File: src/rtl/ser_par_lane_if.sv
// Lane-side signal bundle: serial bit in, aligned byte/strobe/valid/active out.
// master is the receiver that drives the byte outputs; slave is the lane source and consumer.
interface ser_par_lane_if;
  logic       data_in;
  logic [7:0] data_out;
  logic       valid_out;
  logic       byte_strobe;
  logic       active;

  modport master (
    input  data_in,
    output data_out,
    output valid_out,
    output byte_strobe,
    output active
  );

  modport slave (
    output data_in,
    input  data_out,
    input  valid_out,
    input  byte_strobe,
    input  active
  );
endinterface

File: src/rtl/ser_par_lane.sv
// Serial-to-parallel lane receiver: comma hunt, byte alignment, activation after ACTIVE_COUNT commas.
// Outputs registered on the edge sampling a byte's last bit (MSB-at-N -> visible after N+7); no backpressure.
module ser_par_lane #(
  parameter logic [7:0] COMMA        = 8'hBC,
  parameter int         ACTIVE_COUNT = 4
) (
  input  logic            clk_32f,
  input  logic            reset,
  ser_par_lane_if.master  lane
);

  typedef enum logic [1:0] {HUNT, SYNC, ACTIVE} state_t;

  localparam logic [3:0] ACT_CNT = 4'(ACTIVE_COUNT);

  state_t     state;
  logic [6:0] sr;
  logic [2:0] bit_cnt;
  logic [3:0] comma_cnt;
  logic [7:0] data_q;
  logic       valid_q;
  logic       strobe_q;
  logic       active_q;

  logic [7:0] cand;
  logic       is_comma;
  logic       byte_done;

  // The candidate includes the bit being sampled, so decisions land on the last-bit edge.
  assign cand      = {sr, lane.data_in};
  assign is_comma  = (cand == COMMA);
  assign byte_done = (bit_cnt == 3'd7);

  always_ff @(posedge clk_32f or negedge reset) begin
    if (!reset) begin
      state     <= HUNT;
      sr        <= 7'd0;
      bit_cnt   <= 3'd0;
      comma_cnt <= 4'd0;
      data_q    <= 8'h00;
      valid_q   <= 1'b0;
      strobe_q  <= 1'b0;
      active_q  <= 1'b0;
    end else begin
      sr       <= cand[6:0];
      strobe_q <= 1'b0;
      valid_q  <= 1'b0;
      case (state)
        HUNT: begin
          if (is_comma) begin
            state     <= SYNC;
            bit_cnt   <= 3'd0;
            comma_cnt <= 4'd1;
          end
        end
        SYNC: begin
          bit_cnt <= bit_cnt + 3'd1;
          if (byte_done) begin
            strobe_q <= 1'b1;
            if (is_comma) begin
              comma_cnt <= comma_cnt + 4'd1;
              if (comma_cnt + 4'd1 == ACT_CNT) begin
                state    <= ACTIVE;
                active_q <= 1'b1;
              end
            end else begin
              // A false bit-level lock lands here on the first misaligned byte.
              state     <= HUNT;
              comma_cnt <= 4'd0;
            end
          end
        end
        ACTIVE: begin
          bit_cnt <= bit_cnt + 3'd1;
          if (byte_done) begin
            strobe_q <= 1'b1;
            if (!is_comma) begin
              valid_q <= 1'b1;
              data_q  <= cand;
            end
          end
        end
        default: begin
          state <= HUNT;
        end
      endcase
    end
  end

  assign lane.data_out    = data_q;
  assign lane.valid_out   = valid_q;
  assign lane.byte_strobe = strobe_q;
  assign lane.active      = active_q;

  a_valid_needs_strobe : assert property (@(posedge clk_32f) disable iff (!reset)
    valid_q |-> strobe_q);
  a_valid_needs_active : assert property (@(posedge clk_32f) disable iff (!reset)
    valid_q |-> active_q);
  a_strobe_single : assert property (@(posedge clk_32f) disable iff (!reset)
    strobe_q |=> !strobe_q);

endmodule

File: src/flat_wrapper.sv
// flat-port wrapper written by rule: the top's interface ports become plain ports
module ser_par_lane_flat 
#(
  parameter logic [7:0] COMMA        = 8'hBC,
  parameter int         ACTIVE_COUNT = 4
)
  (clk_32f, reset, lane_data_in, lane_data_out, lane_valid_out, lane_byte_strobe, lane_active);
  ser_par_lane_if lane_i ();
  input  logic clk_32f;
  input  logic reset;
  input wire logic [$bits(lane_i.data_in)-1:0] lane_data_in;
  output wire logic [$bits(lane_i.data_out)-1:0] lane_data_out;
  output wire logic [$bits(lane_i.valid_out)-1:0] lane_valid_out;
  output wire logic [$bits(lane_i.byte_strobe)-1:0] lane_byte_strobe;
  output wire logic [$bits(lane_i.active)-1:0] lane_active;
  assign lane_i.data_in = lane_data_in;
  assign lane_data_out = lane_i.data_out;
  assign lane_valid_out = lane_i.valid_out;
  assign lane_byte_strobe = lane_i.byte_strobe;
  assign lane_active = lane_i.active;
  ser_par_lane #(.COMMA(COMMA), .ACTIVE_COUNT(ACTIVE_COUNT)) u_core (.clk_32f(clk_32f), .reset(reset), .lane(lane_i));
endmodule
File: config.mk
export PLATFORM = asap7
export DESIGN_NAME = ser_par_lane_flat
export DESIGN_NICKNAME = d
export VERILOG_FILES = /design/src/rtl/ser_par_lane_if.sv /design/src/rtl/ser_par_lane.sv /design/src/flat_wrapper.sv
export SDC_FILE = /design/constraint.sdc
export NUM_CORES = 1
export LEC_CHECK = 0
export BUFFER_PORTS_ARGS = -buffer_cell BUFx2_ASAP7_75t_R
export CAP_MARGIN = 20
export CORE_MARGIN = 1.5
export CORE_UTILIZATION = 35
export CORNER = TC
export DETAILED_ROUTE_END_ITERATION = 16
export PLACE_DENSITY_LB_ADDON = 0.1
export REMOVE_ABC_BUFFERS = 1
export SYNTH_ARGS = -nofsm -noshare
export SYNTH_HDL_FRONTEND = slang
export SYNTH_SLANG_ARGS = --single-unit
File: constraint.sdc
# times in ps, capacitances in fF
create_clock -name clk_32f -period 260 [get_ports clk_32f]
set_clock_uncertainty 5 [all_clocks]
set_input_delay 39 -clock clk_32f [delete_from_list [all_inputs] [get_ports clk_32f]]
set_output_delay 39 -clock clk_32f [all_outputs]
set_load 0.5 [all_outputs]
=== Word-level counts from Yosys, hierarchy flattened ===
Cells that the tools add are included.
Widths: inputs -> output; s select.

* Flip-flop bits (word level): 27
* Latch bits: 0
* Memory bits (writable): 0
* ROM bits: 0
* Input port bits: 3
* Output and inout port bits: 11
* Memories kept: 0

* Add/sub/neg operators: 2
* $mul: 0
* Divide/modulo/power cells: 0
* $lt $le $gt $ge: 0
* Equal/unequal tests: 8
* Shift operators: 0
* Mux-type cells: 16
* Bitwise logic cells: 2
* Reductions and logical operators: 9

{| class="wikitable"
|+ Operator list
! operator !! number
|-
| $mux 4 || 3
|-
| $eq 8x8->1 const B || 1
|-
| $mux 2 || 4
|-
| $pmux 4 s2 || 1
|-
| $reduce_and 4->1 || 2
|-
| $pmux 2 s3 || 1
|-
| $pmux 3 s2 || 1
|-
| $reduce_and 3->1 || 2
|-
| $mux 1 || 5
|-
| $add 4x1->4 const B || 1
|-
| $eq 4x3->1 const B || 1
|-
| $ne 2x1->1 const B || 2
|-
| $reduce_bool 2->1 || 2
|-
| $add 3x1->3 const B || 1
|-
| $eq 3x3->1 const B || 1
|-
| $mux 3 || 1
|-
| $ne 3x3->1 const B || 1
|-
| $eq 2x1->1 const B || 1
|-
| $eq 2x2->1 const B || 1
|-
| $logic_not 2->1 || 1
|-
| $not 1->1 || 2
|-
| $reduce_and 2->1 || 1
|-
| $reduce_or 2->1 || 1
|}

=== Logic depth before layout (Yosys ltp) ===
Gate-level depths: netlist (run 1).

* Word-level depth: 6
* Depth in mapped cells: 6

=== Worst setup path before layout (run 1) ===
Ideal clock, no wire load.

* Path kind: register to register
* Start: register u_core.bit_cnt[2]
* End: register u_core.comma_cnt[3]
* Setup time: 27.7 ps
* Arrival time: 209.8 ps
* Data required time: 227.3 ps
* Slack: 17.4 ps
* Stages on the path, launching flop included: 5
* Period minus slack after synthesis: 242.6 ps
* Cells stage by stage: DFFASRHQNx1 OR3x1 OR5x1 AO21x1 OAI22x1

* Longest elaborated chain between the ends: 3

{| class="wikitable"
|+ RTL lines
! item !! line !! source
|-
| start: declaration || ser_par_lane.sv:18 || <nowiki>logic [2:0] bit_cnt;</nowiki>
|-
| start signal: assignment || ser_par_lane.sv:57 || <nowiki>bit_cnt <= bit_cnt + 3'd1;</nowiki>
|-
| start signal: assignment || ser_par_lane.sv:74 || <nowiki>bit_cnt <= bit_cnt + 3'd1;</nowiki>
|-
| $eq 3x3->1 || ser_par_lane.sv:32 || <nowiki>assign byte_done = (bit_cnt == 3'd7);</nowiki>
|-
| $ne 2x1->1 (no line) || -- ||
|-
| $reduce_and 3->1 (no line) || -- ||
|-
| end signal: assignment || ser_par_lane.sv:61 || <nowiki>comma_cnt <= comma_cnt + 4'd1;</nowiki>
|-
| end: declaration || ser_par_lane.sv:19 || <nowiki>logic [3:0] comma_cnt;</nowiki>
|}

No other way between the ends.
A chain may end at the register's enable or synchronous reset.

=== Worst setup path in the final report (run 1) ===
* Start: register u_core.sr[3]
* End: register u_core.bit_cnt[2]

* Longest elaborated chain between the ends: 3

{| class="wikitable"
|+ RTL lines
! item !! line !! source
|-
| start: declaration || ser_par_lane.sv:17 || <nowiki>logic [6:0] sr;</nowiki>
|-
| start signal: assignment || ser_par_lane.sv:45 || <nowiki>sr <= cand[6:0];</nowiki>
|-
| $eq 8x8->1 || ser_par_lane.sv:31 || <nowiki>assign is_comma = (cand == COMMA);</nowiki>
|-
| $ne 2x1->1 (no line) || -- ||
|-
| $reduce_and 2->1 (no line) || -- ||
|}

No other way between the ends.

==> summary.md, run 1 <==
| Metric | Value |
|---|---|
| Status | finished clean |
| Top-area cell type share of the netlist area | 54.8% |
| Die width | 10.3 um |
| Main area contributors after synthesis | DFFASRHQNx1 55%, AO21x1 7.5%, INVx1 5.9% |
| Most used standard cell by instance count after synthesis | DFFASRHQNx1 |
| Reg2reg end | u_core.bit_cnt[2] |
| CTS tree | built |
| CTS Buf Count | 3 |
| Routed Antenna Nets | 0 |
| Vias per Instance | 5.57 |
| Worst-margin pin slew | 123 ps |
| Crit-path max FO | 6 |
| Clk Latency, worst-skew pair | 53 ps |
| Synthesis Warnings | 1 |
| Die H | 10.3 um |
| Min Clock Period, post-route | 249 ps |
| DP HPWL | 255 um |
| Fin Setup TNS | 0 ps |
| ANT cells | 0 |
| IO buf count | 13 |
| Overflow after GRT | 0 |
| Setup violators final | 0 |
| Mapped Area | 18.7 sq um |
| Critical Path Sink | u_core.bit_cnt[2] |
| Final hold viol count | 0 |
| Worst Setup Start Kind | flip-flop |
| Drt drc | 0 |
| Violation count after the first detailed-routing iteration | 38 |
| Share of cells above drive strength 1 | 28.9% |
| Syn Area/Cell | 0.151 sq um |
| Worst Hold Slack | 10.2 ps |
| Top cells by count, synth | 27 x DFFASRHQNx1, 25 x INVx1, 16 x AO21x1 |
| Post-synth top flop | DFFASRHQNx1 |
| First-pass GRT wire length | 566 um |
| Switching part of the total | 36.5% |
| Sequential cell fraction of total power | 47.8% |
| Worst hold path class | in -> async |
| Seq/Total Area, Yosys | 54.8% |
| Yosys cell types | 27 |
| CTS Buffer Depth | 2 |
| WS Path Type | reg -> reg |
| Clock group share of total power | 22.4% |
| Fill cells | 300 |
| Reg2reg setup slack | 11 ps |
| Core area | 51.2 sq um |
| Slew Limit Fails | 0 |
| Sink Count | 27 |
| Worst VDD drop | 2.53 mV |
| Final worst-path cycle share | 95.9% |
| Dpl ws | 14.2 ps |
| RSZ-0062 raised after global routing | no |
| Area leader, netlist | DFFASRHQNx1 |
| Power Density | 12,500 nW/um^2 |
| Overall power | 0.000291 W |
| Vias | 1,253 |
| Finished Cell Area | 23.3 sq um |
| GP Congestion | 0.516 |
| Number of max-cap violations | 0 |
| Crit path required time | 304 ps |
| Power Internal | 0.000185 W |
| Worst path max stage delay | 69 ps |
| Reg-to-Reg Start | u_core.sr[3] |
| FMAX | 4.01 GHz |
| Worst slew margin relative to its limit | 61.6% |
| Worst path cell trace | OR4x1 -> OR4x2 -> AO21x1 -> OA211x2 |
| Worst setup path start | u_core.sr[3] |
| Placed cell area | 22.5 sq um |
| Leakage Power | 16.9 nW |
| WP data arrival | 293 ps |
| Fraction of registers with async set/reset | 100% |
| Clock Root Buffer | BUFx2 |
| Vias in the first global route | 1,165 |
| Worst setup slack after layout | 10.8 ps |
| Area growth, synth to finish | 24.4% |
| Clock transition at path regs | 48 ps |
| Synth Instances | 124 |
| DIE AREA | 106 sq um |
| Worst Reg-to-Reg Cells | 4 |
| Top Ports | 14 |
| Row Count | 26 |
| Total GRT Usage | 4.04% |
| #FFs+latches synth | 27 |
| Fin nets | 177 |
| Comb pwr share | 29.8% |
| Routed len/inst | 1.53 um |
| Initial core utilization | 36.5% |
| First drt pass iteration count | 2 |
| Sw Pwr | 0.000106 W |
| Largest net degree at the start of global routing | 28 |
| CTS HTree Levels | 1 |
| Kind of end point of the critical path | flip-flop |
| Critical-path top delay cell | DFFASRHQNx1 |
| Routed WL | 344 um |
[power groups by stage]
stage / Combinational (W) / Clock [W] / Sequential [W]
global route: 0.0000915 / 0.0000703 / 0.000141
finish: 0.0000868 / 0.0000653 / 0.000139
CTS: 0.0000834 / 0.0000668 / 0.000140
global placement: 0.0000806 / 0 / 0.000143
detailed placement: 0.0000827 / 0 / 0.000143
floorplan: 0.0000564 / 0 / 0.000146
[state kept, by name (all words and copies together) (netlist names)]
register,count
u_core.lane.data_out,8
u_core.sr,7
u_core.comma_cnt,4
u_core.bit_cnt,3
u_core.state,2
u_core.lane.active,1
u_core.lane.byte_strobe,1
u_core.lane.valid_out,1
[stage by stage]
step,util (%),instances
after global routing,45.4,225
after CTS,45.2,224
after detailed placement,44.0,217
final,45.4,225
after floorplan,-,145
after global placement,44.0,217
[worst max-delay path, delay by kind of cell (launching register included)]
family,cells,cell delay (ps)
flops,1,69
simple gates,2,109
compound gates,2,63
[worst min path at each step]
stage / from / end / slack, ps / cells past startpoint
global placement: lane_data_in / u_core.sr[0] / 42 / 1
finish: reset / u_core.lane.data_out[1] / 10 / 2
CTS: lane_data_in / u_core.sr[0] / 9 / 3
floorplan: reset / u_core.bit_cnt[0] / 13 / 0
global route: lane_data_in / u_core.sr[0] / 9 / 3
detailed placement: lane_data_in / u_core.sr[0] / 42 / 1
[layout make-up]
cell class                 count  area [sq um]  area share, %
tie                           27          1.18           5.08
timing repair buffer          24          1.87           8.03
tap                           52          1.52           6.52
multi-input combinational     66          6.94           29.8
inverter                      25          1.09           4.70
clock buffer                   4         0.423           1.82
sequential                    27          10.2           44.0
[cell families (layout without fill, tap and decap cells)]
logic type | count (synthesis) | in the layout | synth area share, %
AOI/OAI and AO/OA | 36 | 36 | 20.2
buffers and inverters | 30 | 53 | 7.96
and+or+nand+nor | 29 | 29 | 16.0
DFF | 27 | 27 | 54.8
other | 1 | 27 | 0.234
xor gates and xnor gates | 1 | 1 | 0.858
[per-layer routing]
metal,vias to the layer above,wire [um],GRT usage (%)
M4,11,18,1.12
M3,48,168,8.31
M5,0,6,0.769
M7,-,0,0
M6,0,0,0
M1,474,-,-
M2,720,151,9.27
[cell usage in the layout (no fill, tap or decap), drive strengths merged]
cell and count:
AOI22 1, OAI21 3, AO22 1, NOR2 2, NAND2 5, NOR3 2, AOI21 2, OA21 8
OR5 1, INV 25, OR3 4, DFFASRHQN 27, OAI22 4, AO21 16, AND4 1, AND3 3
XOR2 1, OA211 1, TIEHI 27, BUF 28, OR4 3, AND2 5, OR2 3
[timing repair]
item / CTS / global route
endpoints found under the setup margin: 0 / 6
resized for setup: 0 / 1
setup buffers: 0 / 1
hold buffers: 3 / 0
endpoints found under the hold margin: 28 / 0
No activity file was read; power rests on OpenSTA's default activity.
==> run 2, diff against run 1 <==
==> constraint.sdc (replaced) <==
# times in ps, capacitances in fF
create_clock -name clk_32f -period 260 [get_ports clk_32f]
set_clock_uncertainty 5 [all_clocks]
set_input_delay 65 -clock clk_32f [delete_from_list [all_inputs] [get_ports clk_32f]]
set_output_delay 65 -clock clk_32f [all_outputs]
set_load 0.5 [all_outputs]
==> run 2 against run 1 <==
Die area unchanged. Critical path depth stayed put. Fmax increased by 0.55%. Final cell count increased by 0.44%. Global-route usage increased by 0.078 points. Clock-buffer cell count is 1 lower. Via count decreased by 3.1%. Sequential cell count did not move.
==> summary.md, run 2 (synthesized netlist as in run 1, its figures left out) <==
| Metric | Value |
|---|---|
| Power Density | 12,000 nW/um^2 (was 12,500 nW/um^2) |
| Worst Reg-to-Reg Cells | 4 (unchanged) |
| Final hold viol count | 0 (unchanged) |
| Kind of end point of the critical path | flip-flop (unchanged) |
| Area growth, synth to finish | 24.3% (was 24.4%) |
| FMAX | 4.03 GHz (was 4.01 GHz) |
| Worst setup path start | u_core.sr[3] (unchanged) |
| Share of cells above drive strength 1 | 28.7% (was 28.9%) |
| Fill cells | 285 (was 300) |
| Routed Antenna Nets | 0 (unchanged) |
| Dpl ws | -4.70 ps (was 14.2 ps) |
| PostCTS Resize Cnt | 0 (unchanged) |
| Top Ports | 14 (unchanged) |
| Routed WL | 333 um (was 344 um) |
| Commonest cells after routing, fill and taps aside | 27 x DFFASRHQNx1, 27 x TIEHIx1, 25 x INVx1 (unchanged) |
| Violation count after the first detailed-routing iteration | 40 (was 38) |
| WS Path Type | reg -> reg (unchanged) |
| Die H | 10.3 um (unchanged) |
| Min Clock Period, post-route | 248 ps (was 249 ps) |
| Switching part of the total | 39.4% (was 36.5%) |
| Worst setup slack after layout | 12.1 ps (was 10.8 ps) |
| CTS Buffer Depth | 2 (unchanged) |
| Routed len/inst | 1.47 um (was 1.53 um) |
| Worst Setup Start Kind | flip-flop (unchanged) |
| Vias in the first global route | 1,195 (was 1,165) |
| CTS HTree Levels | 1 (unchanged) |
| Vias | 1,214 (was 1,253) |
| CTS Buf Count | 3 (unchanged) |
| Drt drc | 0 (unchanged) |
| Largest net degree at the start of global routing | 28 (unchanged) |
| Overflow after GRT | 0 (unchanged) |
| CTS tree | built (unchanged) |
| Vias per Instance | 5.37 (was 5.57) |
| ANT cells | 0 (unchanged) |
| Total GRT Usage | 4.12% (was 4.04%) |
| IO buf count | 13 (unchanged) |
| Worst hold path class | in -> async (unchanged) |
| Layout Utilization | 45.4% (about the same) |
| Reg-to-Reg Start | u_core.sr[3] (unchanged) |
| Number of max-cap violations | 0 (unchanged) |
| Clk Latency, worst-skew pair | 54 ps (was 53 ps) |
| Reg2reg setup slack | 12 ps (was 11 ps) |
| Leakage Power | 17.2 nW (was 16.9 nW) |
| Worst-margin pin slew | 122 ps (was 123 ps) |
| Comb pwr share | 29.8% (about the same) |
| RSZ-0062 raised after global routing | no (unchanged) |
| Worst VDD drop | 2.55 mV (was 2.53 mV) |
| Fin nets | 178 (was 177) |
| Initial core utilization | 36.5% (unchanged) |
| Setup violators final | 0 (unchanged) |
| Max FFs per register | 8 (unchanged) |
| Core area | 51.2 sq um (unchanged) |
| Sw Pwr | 0.000110 W (was 0.000106 W) |
| Sequential Area | 10.2 sq um (unchanged) |
| Sink Count | 27 (unchanged) |
| DP Cell Count | 221 (was 217) |
| Crit-path max FO | 6 (unchanged) |
| Sequential cell fraction of total power | 50.4% (was 47.8%) |
| Multi-input gate area | 6.93 sq um (was 6.94 sq um) |
| Status | finished clean (unchanged) |
| Critical Path Sink | u_core.bit_cnt[2] (unchanged) |
| Clock transition at path regs | 52 ps (was 48 ps) |
| Final cell count without fillers | 226 (was 225) |
| Slew Limit Fails | 0 (unchanged) |
| DIE AREA | 106 sq um (unchanged) |
| DP HPWL | 249 um (was 255 um) |
| Final worst-path cycle share | 95.3% (was 95.9%) |
| Power Internal | 0.000168 W (was 0.000185 W) |
| Reg2reg end | u_core.bit_cnt[2] (unchanged) |
| Crit path required time | 308 ps (was 304 ps) |
| WP data arrival | 296 ps (was 293 ps) |
| First drt pass iteration count | 4 (was 2) |
| Row Count | 26 (unchanged) |
| Die width | 10.3 um (unchanged) |
| First-pass GRT wire length | 573 um (was 566 um) |
| Worst slew margin relative to its limit | 61.9% (was 61.6%) |
| Clock Root Buffer | BUFx2 (unchanged) |
| GP Congestion | 0.498 (was 0.516) |
| Clock group share of total power | 19.9% (was 22.4%) |
-- run 2: changes by cell type in the layout (fill, tap and decap cells not counted) --
cell    change
BUFx3       +3
OR3x1       +1
BUFx2       -2
INVx4       +1
BUFx10      -1
OR3x2       -1
-- run 2: routing by layer --
layer	part of all wire [%]	global-route usage [%]	routed length (um)	vias to the layer above
M1	-	-	-	476
M2	45	9.84	149	682
M3	47	8.05	158	44
M4	5.1	1.04	17	12
M5	2.1	1.00	7	0
M6	0	0	0	0
M7	0	0	0	-
-- run 2: worst min path at each step --
| stage | endpoint | slack, ps | depth (start not counted) |
|---|---|---|---|
| 6_report | u_core.bit_cnt[0] | 16 | 1 |
| 5_1_grt | u_core.sr[0] | 14 | 2 |
| 4_1_cts | u_core.sr[0] | 0.3 | 1 |
| 3_5_place_dp | u_core.sr[5] | 50 | 1 |
| 3_3_place_gp | u_core.sr[5] | 50 | 1 |
| 2_1_floorplan | u_core.bit_cnt[0] | 39 | 0 |
-- run 2: cell type report --
cell class	count	area share, %
clock buffers	3	0.941
clock inverters	1	0.376
inverters	25	4.71
multi-input cells	66	29.8
flip-flops and latches	27	44.0
well taps	52	6.52
tie cells	27	5.08
repair buffers	25	8.53
-- run 2: stage by stage --
step	hold WS [ps]	area [sq um]	setup TNS [ps]	power [W]
floorplan	38.8	19.4	0	0.000202
global placement	50.0	22.9	-5.37	0.000223
CTS	0.309	23.2	0	0.000278
global route	14.2	23.2	0	0.000289
detailed placement	49.7	22.9	-14.3	0.000225
finish	16.3	23.2	0	0.000278
-- run 2: repair_timing --
item                                   CTS  global route
setup buffers                            0             0
hold buffers                             0             1
setup endpoints to repair                0             0
endpoints found under the hold margin    0             1
-- run 2: power by group through the flow --
stage	combinational [W]	sequential, W	clock [W]
after floorplan	0.0000564	0.000146	0
after global placement	0.0000805	0.000143	0
after detailed placement	0.0000819	0.000143	0
after CTS	0.0000824	0.000140	0.0000556
after global routing	0.0000877	0.000142	0.0000595
final	0.0000826	0.000140	0.0000552
-- run 2: worst max-delay path: stages, from the launching register on --
cell and delay (ps):
DFFASRHQNx1 72, OR4x1 47, OR4x2 58, AO21x1 28, OA211x2 37
==> run 3, diff against run 2 <==
--- a/config.mk
+++ b/config.mk
@@ -5,11 +5,12 @@
 export SDC_FILE = /design/constraint.sdc
 export NUM_CORES = 1
 export LEC_CHECK = 0
-export BUFFER_PORTS_ARGS = -buffer_cell BUFx2_ASAP7_75t_R
+export BUFFER_PORTS_ARGS = -buffer_cell BUFx4_ASAP7_75t_R
 export CAP_MARGIN = 20
 export CORE_MARGIN = 1.5
 export CORE_UTILIZATION = 35
 export CORNER = TC
+export CTS_CLUSTER_DIAMETER = 20
 export DETAILED_ROUTE_END_ITERATION = 16
 export PLACE_DENSITY_LB_ADDON = 0.1
 export REMOVE_ABC_BUFFERS = 1
==> run 3 against run 2 <==
Final cell count is the same. Non-clock buffer count stayed put. Clock-buffer cell count is the same. Global-route usage decreased by 0.23 points. Via count increased by 0.25%. Critical path depth unchanged.
==> summary.md, run 3 (synthesized netlist as in run 1, its figures left out) <==
| Metric | Value |
|---|---|
| ANT cells | 0 (unchanged) |
| Fin nets | 178 (unchanged) |
| Setup violators final | 0 (unchanged) |
| Row Count | 26 (unchanged) |
| Crit path required time | 306 ps (was 308 ps) |
| Fin Setup TNS | 0 ps (unchanged) |
| Setup Buffers After CTS | 0 (unchanged) |
| First-pass GRT wire length | 553 um (was 573 um) |
| Number of max-cap violations | 0 (unchanged) |
| CTS Hold Bufs | 0 (unchanged) |
| Clock transition at path regs | 50 ps (was 52 ps) |
| WP data arrival | 293 ps (was 296 ps) |
| Layout Utilization | 46.2% (was 45.4%) |
| Wl on M2 | 143 um (was 149 um) |
| Worst VDD drop | 2.68 mV (was 2.55 mV) |
| Reg-to-Reg Start | u_core.sr[3] (unchanged) |
| Leakage Power | 18.6 nW (was 17.2 nW) |
| Initial core utilization | 36.5% (unchanged) |
| Routed WL | 327 um (was 333 um) |
| Vias per Instance | 5.38 (was 5.37) |
| Dpl ws | -8.96 ps (was -4.70 ps) |
| Final hold viol count | 0 (unchanged) |
| Routed Antenna Nets | 0 (unchanged) |
| Die H | 10.3 um (unchanged) |
| Core area | 51.2 sq um (unchanged) |
| Max layer used | M5 (unchanged) |
| Min Clock Period, post-route | 247 ps (was 248 ps) |
| Clk Latency, worst-skew pair | 53 ps (was 54 ps) |
| Finished Cell Area | 23.6 sq um (was 23.2 sq um) |
| PostCTS Resize Cnt | 0 (unchanged) |
| Violation count after the first detailed-routing iteration | 25 (was 40) |
| Sequential Area | 10.2 sq um (unchanged) |
| GP Congestion | 0.511 (was 0.498) |
| Area growth, synth to finish | 26.4% (was 24.3%) |
| Top Ports | 14 (unchanged) |
| Routed len/inst | 1.45 um (was 1.47 um) |
| Die width | 10.3 um (unchanged) |
| Share of cells above drive strength 1 | 28.7% (unchanged) |
| Power Density | 11,700 nW/um^2 (was 12,000 nW/um^2) |
| RSZ-0062 raised after global routing | no (unchanged) |
| CTS HTree Levels | 1 (unchanged) |
| Max FFs per register | 8 (unchanged) |
| Slew Limit Fails | 0 (unchanged) |
| WS Path Type | reg -> reg (unchanged) |
| CTS tree | built (unchanged) |
| Multi-input gate area | 6.93 sq um (unchanged) |
| DP HPWL | 250 um (was 249 um) |
| DIE AREA | 106 sq um (unchanged) |
| Total GRT Usage | 3.89% (was 4.12%) |
| Worst hold path class | in -> async (unchanged) |
| Placed cell area | 23.3 sq um (was 22.9 sq um) |
| Vias in the first global route | 1,134 (was 1,195) |
| Reg2reg end | u_core.bit_cnt[2] (unchanged) |
| Overflow after GRT | 0 (unchanged) |
| Kind of end point of the critical path | flip-flop (unchanged) |
| Worst Reg-to-Reg Cells | 4 (unchanged) |
| M3 wire len | 163 um (was 158 um) |
| Sink Count | 27 (unchanged) |
| Worst Setup Start Kind | flip-flop (unchanged) |
| Drt drc | 0 (unchanged) |
| Final worst-path cycle share | 95.0% (was 95.3%) |
| Worst setup slack after layout | 13.1 ps (was 12.1 ps) |
| Status | finished clean (unchanged) |
| Fill cells | 272 (was 285) |
| IO buf count | 13 (unchanged) |
| Reg2reg setup slack | 13 ps (was 12 ps) |
| Largest net degree at the start of global routing | 28 (unchanged) |
| First drt pass iteration count | 3 (was 4) |
| Crit-path max FO | 6 (unchanged) |
| Clock Root Buffer | BUFx2 (unchanged) |
| Worst-margin pin slew | 73.1 ps (was 122 ps) |
| M4 wire length | 15 um (was 17 um) |
| FMAX | 4.05 GHz (was 4.03 GHz) |
| Commonest cells after routing, fill and taps aside | 27 x DFFASRHQNx1, 27 x TIEHIx1, 25 x INVx1 (unchanged) |
| Vias | 1,217 (was 1,214) |
| Worst slew margin relative to its limit | 77.2% (was 61.9%) |
| CTS Buffer Depth | 2 (unchanged) |
| CTS Buf Count | 3 (unchanged) |
## run 3: changes by cell type in the layout (fill, tap and decap cells not counted)
cell / before / now
BUFx3: 11 / 12
BUFx4: 0 / 13
BUFx2: 17 / 3
## run 3: critical path: stages, from the launching register on
cell and delay [ps]:
DFFASRHQNx1 71, OR4x1 48, OR4x2 59, AO21x1 27, OA211x2 36
## run 3: cell type report
class                   count  share of cell area (%)
well taps                  52                    6.42
multi-input cells          66                    29.3
repair buffers             25                    10.1
clock inverters             1                   0.370
flip-flops and latches     27                    43.3
tie cells                  27                    5.00
clock buffers               3                   0.925
inverters                  25                    4.63
## run 3: worst max path at each step
stage,start,end,slack (ps),cells after the start
CTS,u_core.sr[3],u_core.bit_cnt[2],13,4
global route,u_core.sr[3],u_core.state[0],5,5
finish,u_core.sr[3],u_core.bit_cnt[2],13,4
global placement,lane_data_in,u_core.bit_cnt[2],-8,5
detailed placement,lane_data_in,u_core.bit_cnt[2],-9,5
floorplan,lane_data_in,u_core.lane.data_out[1],13,4
## run 3: routing by layer
metal	up-vias	track usage, %
M1	476	-
M2	695	9.04
M3	37	7.85
M4	9	1.08
M5	0	0.808
M6	0	0
M7	-	0
## run 3: where the power goes
| part | internal, W | leakage (nW) | switching [W] |
|---|---|---|---|
| logic | 0.0000405 | 13.8 | 0.0000427 |
| clock network | 0.0000140 | 0.307 | 0.0000394 |
| registers | 0.000114 | 4.46 | 0.0000255 |
## run 3: per-stage QoR
stage          total power, W  instances  hold slack [ps]
2_1_floorplan        0.000202        145             38.8
3_3_place_gp         0.000224        222             50.6
3_5_place_dp         0.000226        222             51.8
4_1_cts              0.000277        226             7.17
5_1_grt              0.000286        226             4.54
6_report             0.000276        226             7.53
